$ cat src/rtl/mem_bus_arbiter.sv
// mem_bus_arbiter: round-robin arbiter and sequencer that lets NUM_REQ cache
// controllers share one single-port main memory. One transaction is in flight
// at a time: IDLE (arbitrate/latch) -> ISSUE -> CAPTURE -> ACK -> IDLE.
module mem_bus_arbiter #(
    parameter int unsigned NUM_REQ = 2,
    parameter int unsigned ADDR_W  = 9,
    parameter int unsigned DATA_W  = 64
) (
    input  logic                        clk,
    input  logic                        reset,
    input  logic [NUM_REQ-1:0]          req,
    input  logic [NUM_REQ-1:0]          req_we,
    input  logic [NUM_REQ*ADDR_W-1:0]   req_addr,
    input  logic [NUM_REQ*DATA_W-1:0]   req_wdata,
    output logic [NUM_REQ-1:0]          ack,
    output logic [DATA_W-1:0]           resp_rdata,
    output logic [NUM_REQ-1:0]          grant,
    output logic                        busy,
    output logic [ADDR_W-1:0]           mem_addr,
    output logic [DATA_W-1:0]           mem_wdata,
    output logic                        mem_we,
    input  logic [DATA_W-1:0]           mem_rdata
);

    localparam int unsigned ID_W = (NUM_REQ > 1) ? $clog2(NUM_REQ) : 1;
    localparam logic [ID_W:0] NUM_REQ_EXT = (ID_W+1)'(NUM_REQ);
    localparam logic [ID_W-1:0] RR_RESET = ID_W'(NUM_REQ - 1);

    typedef enum logic [1:0] {
        ST_IDLE    = 2'd0,
        ST_ISSUE   = 2'd1,
        ST_CAPTURE = 2'd2,
        ST_ACK     = 2'd3
    } state_t;

    state_t                 r_state;
    state_t                 w_state_nxt;

    logic [ID_W-1:0]        r_rr_ptr;
    logic [NUM_REQ-1:0]     r_ack;
    logic [NUM_REQ-1:0]     r_grant;
    logic                   r_busy;
    logic                   r_mem_we;
    logic [ADDR_W-1:0]      r_mem_addr;
    logic [DATA_W-1:0]      r_mem_wdata;
    logic [DATA_W-1:0]      r_resp_rdata;

    logic                   w_found;
    logic [ID_W-1:0]        w_win_id;
    logic [ADDR_W-1:0]      w_win_addr;
    logic [DATA_W-1:0]      w_win_wdata;
    logic                   w_win_we;
    logic [NUM_REQ-1:0]     w_win_onehot;

    logic                   w_latch;
    logic                   w_capture;
    logic [NUM_REQ-1:0]     w_ack_nxt;
    logic [NUM_REQ-1:0]     w_grant_nxt;
    logic                   w_mem_we_nxt;

    // Round-robin search: first set req bit after r_rr_ptr, wrapping modulo NUM_REQ.
    always_comb begin : arb
        logic [ID_W:0] w_cand;
        w_found  = 1'b0;
        w_win_id = '0;
        w_cand   = '0;
        for (int unsigned k = 1; k <= NUM_REQ; k++) begin
            w_cand = {1'b0, r_rr_ptr} + (ID_W+1)'(k);
            if (w_cand >= NUM_REQ_EXT) begin
                w_cand = w_cand - NUM_REQ_EXT;
            end
            if (!w_found && req[w_cand[ID_W-1:0]]) begin
                w_found  = 1'b1;
                w_win_id = w_cand[ID_W-1:0];
            end
        end
    end

    // Select the winner's payload; non-winning inputs never propagate further.
    always_comb begin
        w_win_addr   = '0;
        w_win_wdata  = '0;
        w_win_we     = 1'b0;
        w_win_onehot = '0;
        for (int unsigned i = 0; i < NUM_REQ; i++) begin
            if (w_win_id == ID_W'(i)) begin
                w_win_addr      = req_addr[i*ADDR_W +: ADDR_W];
                w_win_wdata     = req_wdata[i*DATA_W +: DATA_W];
                w_win_we        = req_we[i];
                w_win_onehot[i] = 1'b1;
            end
        end
    end

    // State register.
    always_ff @(posedge clk or posedge reset) begin
        if (reset) begin
            r_state <= ST_IDLE;
        end else begin
            r_state <= w_state_nxt;
        end
    end

    // Next-state and next-output decode.
    always_comb begin
        w_state_nxt  = r_state;
        w_latch      = 1'b0;
        w_capture    = 1'b0;
        w_ack_nxt    = '0;
        w_grant_nxt  = r_grant;
        w_mem_we_nxt = 1'b0;
        case (r_state)
            ST_IDLE: begin
                if (w_found) begin
                    w_latch      = 1'b1;
                    w_grant_nxt  = w_win_onehot;
                    w_mem_we_nxt = w_win_we;
                    w_state_nxt  = ST_ISSUE;
                end
            end
            ST_ISSUE: begin
                w_state_nxt = ST_CAPTURE;
            end
            ST_CAPTURE: begin
                w_capture   = 1'b1;
                w_ack_nxt   = r_grant;
                w_state_nxt = ST_ACK;
            end
            ST_ACK: begin
                w_grant_nxt = '0;
                w_state_nxt = ST_IDLE;
            end
            default: begin
                w_grant_nxt = '0;
                w_state_nxt = ST_IDLE;
            end
        endcase
    end

    // Registered handshake and memory-control outputs.
    always_ff @(posedge clk or posedge reset) begin
        if (reset) begin
            r_ack    <= '0;
            r_grant  <= '0;
            r_busy   <= 1'b0;
            r_mem_we <= 1'b0;
        end else begin
            r_ack    <= w_ack_nxt;
            r_grant  <= w_grant_nxt;
            r_busy   <= (w_state_nxt != ST_IDLE);
            r_mem_we <= w_mem_we_nxt;
        end
    end

    // Latched winner payload and round-robin pointer; address held until next latch.
    always_ff @(posedge clk or posedge reset) begin
        if (reset) begin
            r_rr_ptr    <= RR_RESET;
            r_mem_addr  <= '0;
            r_mem_wdata <= '0;
        end else if (w_latch) begin
            r_rr_ptr    <= w_win_id;
            r_mem_addr  <= w_win_addr;
            r_mem_wdata <= w_win_wdata;
        end
    end

    // Capture the registered memory read data during CAPTURE; stable through ACK.
    always_ff @(posedge clk or posedge reset) begin
        if (reset) begin
            r_resp_rdata <= '0;
        end else if (w_capture) begin
            r_resp_rdata <= mem_rdata;
        end
    end

    assign ack        = r_ack;
    assign grant      = r_grant;
    assign busy       = r_busy;
    assign mem_we     = r_mem_we;
    assign mem_addr   = r_mem_addr;
    assign mem_wdata  = r_mem_wdata;
    assign resp_rdata = r_resp_rdata;

endmodule

$ cat config.mk
export PLATFORM = ihp-sg13g2
export DESIGN_NAME = mem_bus_arbiter
export DESIGN_NICKNAME = d
export VERILOG_FILES = /design/src/rtl/mem_bus_arbiter.sv
export SDC_FILE = /design/constraint.sdc
export NUM_CORES = 1
export LEC_CHECK = 0
export ABC_AREA = 1
export BUFFER_PORTS_ARGS = -buffer_cell sg13g2_buf_2
export CORE_MARGIN = 22
export CORE_UTILIZATION = 47
export DETAILED_ROUTE_END_ITERATION = 8
export PLACE_DENSITY = 0.79
export SYNTH_ARGS = -nofsm -noshare
export SYNTH_HDL_FRONTEND = slang
export SYNTH_SLANG_ARGS = --single-unit
$ cat constraint.sdc
create_clock -name clk -period 4.6 [get_ports clk]
set_input_delay 1.38 -clock clk [delete_from_list [all_inputs] [get_ports clk]]
set_output_delay 1.38 -clock clk [all_outputs]
set_load 0.02 [all_outputs]
==> results of run 1 <==
## metal layers
| layer | GRT usage | part of all wire | up-vias |
|---|---|---|---|
| Metal2 | 0.262 | 0.50 | 2899 |
| Metal3 | 0.182 | 0.48 | 180 |
| Metal4 | 0.00342 | 0.028 | 0 |
| Metal5 | 0 | 0 | - |
| Metal1 | - | - | 3149 |
## stage by stage
stage / worst slack [ns] / instance area (µm²) / total power [mW] / hold slack (ns) / instances
floorplan: 0.523 / 11900 / 4.01 / 0.280 / 587
global placement: 1.96 / 15200 / 4.67 / 0.279 / 986
detailed placement: 1.92 / 15200 / 4.72 / 0.286 / 986
CTS: 2.29 / 16700 / 6.24 / 0.294 / 1049
global route: 2.17 / 16700 / 6.49 / 0.315 / 1049
finish: 2.26 / 16700 / 6.22 / 0.294 / 1049
## placed cells by master, fill, tap and decap left out
cell and n:
a21oi_1 1, buf_1 99, buf_16 16, buf_2 358, buf_8 33, dfrbpq_1 146
inv_1 17, inv_2 1, mux2_1 64, nand2_1 79, nand2_2 3, nand2b_1 1
nand3_1 149, nand4_1 73, nor2_1 1, nor2_2 2, nor2b_1 3, o21ai_1 3
## cell families (layout without fill, tap and decap cells)
family	after synthesis	after routing	synth area share
flops	146	146	0.601
compound gates	4	4	0.00305
simple gates	311	311	0.237
buf+inv	62	524	0.0616
mux	64	64	0.0976
## cell usage after synthesis, drive strengths merged
library cell	n	area, µm²
mux2	64	1160
nor2	3	29.0
buf	58	709
nand3	149	1350
nor2b	3	27.2
nand2	82	606
dfrbpq	146	7150
o21ai	3	27.2
nand2b	1	9.07
a21oi	1	9.07
inv	4	23.6
nand4	73	795
## flip-flops by register name, summed over array words and instances (netlist names)
| register | cells |
|---|---|
| busy | 1 |
| mem_addr | 9 |
| mem_we | 1 |
| resp_rdata | 64 |
| grant | 2 |
| r_state | 2 |
| ack | 2 |
| r_rr_ptr | 1 |
| mem_wdata | 64 |
## power by group through the flow
stage          combinational [mW]  sequential, mW  clock (mW)
6_report                     1.93            2.80        1.49
2_1_floorplan               0.881            3.12           0
3_3_place_gp                 1.89            2.78           0
5_1_grt                      2.07            2.85        1.57
3_5_place_dp                 1.92            2.80           0
4_1_cts                      1.94            2.80        1.50
## layout make-up
type                            count  area [µm²]  area share
Timing Repair Buffer              457        3970       0.237
Sequential cell                   146        7150       0.427
Clock buffer                       49        1500      0.0899
Clock inverter                     14        76.2     0.00455
Multi-Input combinational cell    379        4020       0.240
Inverter                            4        23.6     0.00141
## path summary, 6_finish.rpt
kind	depth (start not counted)	from	slack (ns)	end
hold reg to reg	1	grant[1]	0.29	ack[1]
max in group asynchronous	6	reset	2.36	resp_rdata[3]
setup / recovery	8	req[1]	2.26	mem_wdata[32]
hold / removal	1	grant[1]	0.29	ack[1]
setup reg to reg	7	r_state[0]	3.03	resp_rdata[57]
min in group asynchronous	2	reset	1.28	resp_rdata[49]
==> flow_summary_export.csv, run 1 <==
group,metric,value,unit
power,vdd_drop_max,5.89,mV
die,die_w,203,µm
clocking,clkLatencyLatePin,0.37,ns
routing,drt_iter0_drc,338,
grt,grt_pass1_wl,50.4,mm
sta,final.setup_skew,0.00889,ns
routing,wl_per_cell,33.1,µm
synthesis,seq_area_frac_synth,0.601,
grt,grt_max_degree,17,
sta,hold_viol,0,
critical_path,critPathMostFrequentCell,"buf_1",
die,tapCellCount,0,
clocking,cts.repair.resized,0,
critical_path,path_buf_inv,6,
sta,timing.final.crit_share,0.509,
clocking,cts_num_sinks,146,
clocking,htreeDepth,5,
clocking,cts-hold-fix-buffers,0,
synthesis,synthesis.nets,803,
sta,drv_fanout,1,
cells_and_area,nets,1253,
power,pwr-share-seq,0.450,
routing,first_pass_iters,4,
routing,route.detailed.drc,0,
clocking,clkTransAtPathRegs,0.03,ns
clocking,cts_buffers,49,
routing,vias,6228,
critical_path,cpPeakStageDelay,0.19,ns
place,numPortBuffers,358,
critical_path,worstPathCellList,"buf_2, buf_1, buf_1, buf_1, buf_1, buf_1, nand4_1, nand3_1",
synthesis,syn_inst,587,
sta,rsz0062_at_grt,"no",
synthesis,yosys_register_bits,146,
sta,tightest_slew,0.305,ns
critical_path,cpMaxStageDelayCell,"buf_1",
critical_path,critPathArrivalTime,2.58,ns
sta,slew_headroom,0.879,
routing,wl,34.7,mm
synthesis,synth_warnings,1,
power,switching_share,0.283,
sta,fmax,0.427,GHz
synthesis,avgSynthCellArea,20.3,µm²
power,clkPwrFrac,0.240,
routing,via_per_inst,5.94,
power,comb_power_share,0.310,
status,status,"finished with violations",
place,dp_hpwl,28.1,mm
place,gp_congestion,0.642,
sta,finalMaxSlewViolations,0,
power,power.leakage,639,nW
critical_path,cp_max_fo,8,
sta,finalCriticalPeriod,2.34,ns
clocking,cts_tree,"done",
grt,grt_usage,0.110,
synthesis,syn_area,0.0119,mm²
power,p_int,4.46,mW
clocking,cts-root-buf,"buf_8",
cells_and_area,area_delta_synth_final,40.6,%
cells_and_area,fin_util,0.680,
critical_path,crit_path_start_kind,"input port",
cells_and_area,nFillCells,1118,
critical_path,critPathKind,"in -> reg",
die,core_area,0.0246,mm²
power,p_sw,1.76,mW
power,p_per_area,372,mW/mm²
clocking,cts_setup_buffers,0,
die,die_y,203,µm
clocking,clock_path_buffers,3,
sta,tns,0,ns
routing,metal2Wirelength,17.2,mm
critical_path,critPathTopFamily,"buffers and inverters",
cells_and_area,layout-drive-gt1-share,0.394,
grt,grt_overflow,0,
routing,wl_metal3,16.5,mm
die,die-area,0.0413,mm²
cells_and_area,diodes,0,
min_path,hp-class,"reg -> reg",
grt,grt_pass1_vias,6431,
die,io_pins,359,
run,cap_violations,0,
die,initial_core_util,0.483,
status,violations,"fanout limit",
critical_path,cp.required,4.84,ns
grt,antenna_found_initial,0,
routing,wl_metal4,977,µm
critical_path,end_kind,"register",
synthesis,ys_types,18,
die,row_count,41,
sta,setup_viol,0,
routing,final_antenna_net_count,0,
Note: power is estimated with default switching activity, not from simulation.
==> run 2: changes to the inputs <==
ABC_AREA = 0   (was 1)
CORE_UTILIZATION = 44   (was 47)
PLACE_DENSITY = 0.77   (was 0.79)
clock period = 2 ns   (was 4.6 ns; I/O delays follow)
==> flow_summary_export.csv, run 2 <==
group,metric,value,unit
synthesis,yosys_register_bits,146,
routing,final_antenna_net_count,0,
die,core_area,0.0290,mm²
grt,antenna_found_initial,0,
routing,wl,36.4,mm
cells_and_area,final_cells,1086,
clocking,htreeDepth,5,
critical_path,r2r-start,"r_state[0]",
synthesis,synth-main-ff-cell,"dfrbpq_1",
power,vdd_drop_max,21.6,mV
sta,setup_viol,0,
status,violations,"fanout limit",
cells_and_area,diodes,0,
critical_path,cpPeakStageDelay,0.23,ns
routing,via_per_inst,6.23,
die,die_w,215,µm
power,p_per_area,827,mW/mm²
sta,timing.final.crit_share,0.655,
status,status,"finished with violations",
critical_path,ff2ff_path_depth,6,
clocking,cts-hold-fix-buffers,0,
synthesis,syn_area,0.0128,mm²
place,placed_cells,1023,
power,p_int,10.3,mW
critical_path,critPathArrivalTime,1.55,ns
cells_and_area,layout_commonest_cell,"buf_2",
routing,drt_iter0_drc,429,
die,initial_core_util,0.443,
clocking,clock_path_buffers,3,
critical_path,worst-path-stages,6,
sta,tns,0,ns
critical_path,cpMaxStageDelayCell,"dfrbpq_1",
grt,grt_max_degree,17,
grt,grt_pass1_vias,6939,
sta,slew_headroom,0.907,
sta,finalCriticalPeriod,1.31,ns
routing,first_pass_iters,4,
cells_and_area,nets,1290,
critical_path,end_kind,"register",
min_path,hp-class,"reg -> reg",
clocking,cts_tree,"done",
critical_path,crit_end,"mem_wdata[63]",
critical_path,timing.rr.end,"mem_wdata[63]",
power,pwr-share-seq,0.445,
sta,tightest_slew,0.232,ns
clocking,cts-root-buf,"buf_8",
power,power.leakage,862,nW
power,clkPwrFrac,0.238,
routing,wl_per_cell,33.5,µm
sta,finalMaxSlewViolations,0,
die,die-area,0.0461,mm²
critical_path,critPathKind,"reg -> reg",
power,comb_power_share,0.317,
clocking,clkLatencyLatePin,0.37,ns
routing,vias,6764,
synthesis,avgSynthCellArea,21.3,µm²
cells_and_area,layout-drive-gt1-share,0.396,
grt,grt_pass1_wl,52.5,mm
clocking,cts_num_sinks,146,
die,tapCellCount,0,
clocking,cts_setup_buffers,0,
critical_path,cp.required,2.23,ns
place,dp_hpwl,29.9,mm
grt,grt_overflow,0,
synthesis,synthesis.nets,818,
critical_path,cp_max_fo,8,
synthesis,yosys.area.top_type_share,0.557,
sta,fmax,0.763,GHz
die,die_y,215,µm
sta,drv_fanout,1,
sta,final.setup_skew,0.00619,ns
cells_and_area,area_delta_synth_final,35.2,%
critical_path,r2r_slack,0.69,ns
die,row_count,45,
synthesis,synth_warnings,1,
place,numPortBuffers,358,
sta,rsz0062_at_grt,"no",
synthesis,syn_inst,602,
critical_path,crit_path_start_kind,"register",
critical_path,critPathMostFrequentCell,"buf_1",
critical_path,worstPathCellList,"nor2_2, buf_1, buf_1, buf_1, nand4_1, nand3_1",
synthesis,ys_types,25,
run,cap_violations,0,
die,io_pins,359,
critical_path,path_buf_inv,3,
routing,route.detailed.drc,0,
place,gp_congestion,0.606,
clocking,cts.repair.resized,0,
critical_path,critPathTopFamily,"simple AND/OR/NAND/NOR gates",
power,p_sw,4.10,mW
synthesis,yosysTopAreaCell,"dfrbpq_1",
min_path,min_from,"grant[0]",
synthesis,synth_area_leaders,"dfrbpq_1, nand4_1, mux2_1, buf_8, nand3_1",
synthesis,seq_area_frac_synth,0.557,
cells_and_area,nFillCells,1506,
clocking,clkTransAtPathRegs,0.03,ns
sta,hold_viol,0,
synthesis,ys_top_cells_by_count,"dfrbpq_1, nand4_1, nand3_1, o21ai_1, mux2_1",
clocking,cts_buffers,49,
cells_and_area,layout_common_cells,"buf_2, nand4_1, dfrbpq_1",
grt,grt_usage,0.103,
power,switching_share,0.286,
critical_path,startpoint,"r_state[0]",
==> run 2: final cells by class <==
type	instances	area, µm²	share of cell area
sequential	146	7150	0.412
multi-input combinational	379	4320	0.249
timing repair buffer	496	4290	0.247
clock buffer	49	1500	0.0867
clock inverter	14	76.2	0.00439
inverter	2	18.1	0.00105
==> run 2: through the flow <==
| step | hold slack [ns] | power (mW) | setup slack (ns) | util | area (µm²) |
|---|---|---|---|---|---|
| global placement | 0.281 | 10.9 | 0.491 | 0.544 | 15800 |
| detailed placement | 0.290 | 11.0 | 0.443 | 0.544 | 15800 |
| CTS | 0.296 | 14.4 | 0.675 | 0.599 | 17400 |
| global route | 0.310 | 15.0 | 0.561 | 0.599 | 17400 |
| finish | 0.293 | 14.4 | 0.689 | 0.599 | 17400 |
| floorplan | 0.279 | 9.69 | 0.556 | - | 12800 |
==> run 2: how the worst min path moves through the flow <==
| stage | end | depth (start not counted) | slack (ns) |
|---|---|---|---|
| finish | ack[0] | 1 | 0.29 |
| global route | ack[0] | 1 | 0.31 |
| CTS | ack[0] | 1 | 0.30 |
| detailed placement | ack[0] | 1 | 0.29 |
| global placement | ack[0] | 1 | 0.28 |
| floorplan | r_rr_ptr | 2 | 0.28 |
==> run 2: routing by layer <==
| layer | track usage | routed length, µm |
|---|---|---|
| Metal4 | 0.00186 | 1270 |
| Metal3 | 0.157 | 16000 |
| Metal2 | 0.265 | 19200 |
| Metal5 | 0 | 0 |
==> run 2: kinds of logic (layout without fill, tap and decap cells) <==
logic type | after synthesis | after routing | share of synthesized area
compound gates | 79 | 79 | 0.0567
mux | 64 | 64 | 0.0905
buf+inv | 77 | 561 | 0.107
simple gates | 236 | 236 | 0.189
flops | 146 | 146 | 0.557
==> run 2: power by group through the flow <==
stage / sequential, mW / clock, mW / combinational, mW
after floorplan: 7.11 / 0 / 2.58
after global placement: 6.39 / 0 / 4.51
after detailed placement: 6.43 / 0 / 4.57
after CTS: 6.40 / 3.46 / 4.59
after global routing: 6.51 / 3.61 / 4.92
final: 6.40 / 3.42 / 4.55
==> run 3: changes to the inputs <==
clock period = 1.1 ns   (was 2 ns; I/O delays follow)
==> flow_summary_export.csv, run 3 (same netlist as run 2, synthesis figures left out) <==
group,metric,value,unit
critical_path,cp_max_fo,8,
clocking,clock_path_buffers,3,
grt,grt_max_degree,17,
power,p_sw,7.73,mW
sta,setup_viol,0,
grt,grt_overflow,0,
critical_path,cp.required,1.35,ns
clocking,clkTransAtPathRegs,0.03,ns
clocking,cts-hold-fix-buffers,0,
power,pwr-share-seq,0.432,
grt,grt_pass1_wl,54.8,mm
grt,grt_pass1_vias,7208,
routing,via_per_inst,6.13,
critical_path,cpMaxStageDelayCell,"dfrbpq_2",
routing,route.detailed.drc,0,
critical_path,ff2ff_path_depth,7,
grt,grt_usage,0.107,
sta,finalMaxSlewViolations,0,
power,clkPwrFrac,0.230,
place,numPortBuffers,358,
place,gp_congestion,0.624,
status,status,"finished with violations",
cells_and_area,area_delta_synth_final,41.1,%
sta,rsz0062_at_grt,"no",
die,die-area,0.0461,mm²
place,placed_cells,1051,
cells_and_area,final_cells,1115,
routing,wl_metal4,1.70,mm
sta,fmax,0.977,GHz
power,vdd_drop_max,35.5,mV
die,io_pins,359,
clocking,clkLatencyLatePin,0.37,ns
cells_and_area,layout_common_cells,"buf_2, nand4_1, dfrbpq_1",
cells_and_area,fin_area,0.0181,mm²
clocking,cts-root-buf,"buf_8",
critical_path,end_kind,"register",
critical_path,cpPeakStageDelay,0.21,ns
min_path,min_to,"resp_rdata[49]",
power,comb_power_share,0.338,
critical_path,critPathKind,"reg -> reg",
sta,slew_headroom,0.908,
critical_path,path_buf_inv,4,
power,p_int,19.3,mW
routing,first_pass_iters,5,
critical_path,timing.rr.end,"mem_wdata[24]",
critical_path,crit_path_start_kind,"register",
power,p_per_area,1490,mW/mm²
routing,wl,37.7,mm
critical_path,startpoint,"r_state[0]",
grt,antenna_found_initial,0,
status,violations,"fanout limit",
die,core_area,0.0290,mm²
critical_path,critPathArrivalTime,1.27,ns
die,die_y,215,µm
die,die_w,215,µm
cells_and_area,layout_commonest_cell,"buf_2",
power,switching_share,0.286,
cells_and_area,diodes,0,
cells_and_area,nFillCells,1440,
die,row_count,45,
power,power.leakage,840,nW
sta,timing.final.crit_share,0.930,
min_path,hp-class,"in -> reg",
die,tapCellCount,0,
clocking,htreeDepth,5,
grt,use_metal3,0.169,
die,initial_core_util,0.443,
cells_and_area,fin_util,0.625,
routing,wl_metal3,17.1,mm
clocking,cts_buffers,49,
clocking,cts_tree,"done",
routing,metal2Wirelength,18.8,mm
routing,vias,6836,
routing,final_antenna_net_count,0,
run,cap_violations,0,
clocking,cts_num_sinks,146,
sta,final.setup_skew,0.00633,ns
routing,drt_iter0_drc,452,
critical_path,worstPathCellList,"nor2_2, buf_8, buf_8, buf_4, buf_4, nand4_1, nand3_1",
sta,tns,0,ns
cells_and_area,nets,1319,
cells_and_area,layout-drive-gt1-share,0.445,
sta,drv_fanout,1,
sta,tightest_slew,0.230,ns
min_path,min_from,"mem_rdata[49]",
routing,wl_per_cell,33.8,µm
critical_path,critPathTopFamily,"buffers and inverters",
grt,use_metal2,0.266,
place,dp_hpwl,30.9,mm
place,place_area,0.0165,mm²
grt,use_metal4,0.00421,
min_path,worstHoldPathCells,2,
critical_path,r2r-start,"r_state[0]",
sta,finalCriticalPeriod,1.02,ns
critical_path,r2r_slack,0.08,ns
grt,top_usage_layer,"Metal2",
sta,hold_viol,0,
-- run 3: changes by cell type in the layout (fill, tap and decap cells not counted) --
cell	change
dfrbpq_2	+4
inv_4	-1
inv_8	+1
buf_8	+25
buf_1	-33
dfrbpq_1	-4
buf_2	+26
buf_4	+11
-- run 3: cell type report --
class,instances,area [µm²],area share
repair buffers,525,5040,0.278
clock buffers,49,1500,0.0830
clock inverters,14,76.2,0.00421
inverters,2,25.4,0.00140
flip-flops and latches,146,7160,0.395
multi-input cells,379,4320,0.238
-- run 3: how the worst max path moves through the flow --
stage | end | slack (ns) | cells past startpoint
global route | mem_wdata[59] | 0.009 | 5
finish | mem_wdata[24] | 0.08 | 7
global placement | mem_wdata[9] | 0.01 | 6
detailed placement | mem_wdata[24] | -0.29 | 8
floorplan | mem_wdata[48] | 0.22 | 6
CTS | resp_rdata[19] | 0.005 | 6
-- run 3: repair_timing --
action / CTS / global route
resized for setup: 4 / 10
setup buffers: 0 / 2
pin swaps: 1 / 3
endpoints found under the setup margin: 22 / 45
-- run 3: per-layer routing --
| metal | part of all wire | up-vias |
|---|---|---|
| Metal3 | 0.45 | 250 |
| Metal2 | 0.50 | 3145 |
| Metal5 | 0.0023 | - |
| Metal1 | - | 3435 |
| Metal4 | 0.045 | 6 |
-- run 3: worst reg2reg max path, stage by stage (launching register included) --
cell and delay [ns]:
dfrbpq_2 0.21, nor2_2 0.07, buf_8 0.11, buf_8 0.09
buf_4 0.11, buf_4 0.12, nand4_1 0.12, nand3_1 0.07
-- run 3: power by group through the flow --
stage	logic, mW	registers (mW)	clock network, mW
final	9.16	11.7	6.22
after floorplan	4.69	12.9	0
after global routing	9.84	11.9	6.55
after detailed placement	9.07	11.7	0
after CTS	9.15	11.7	6.27
after global placement	8.90	11.6	0
-- run 3: through the flow --
stage	setup WS, ns	hold WS, ns	total power, mW
floorplan	0.216	0.279	17.6
global placement	0.0139	0.293	20.5
detailed placement	-0.289	0.298	20.8
CTS	0.00468	0.126	27.1
global route	0.00873	0.111	28.3
finish	0.0769	0.151	27.1
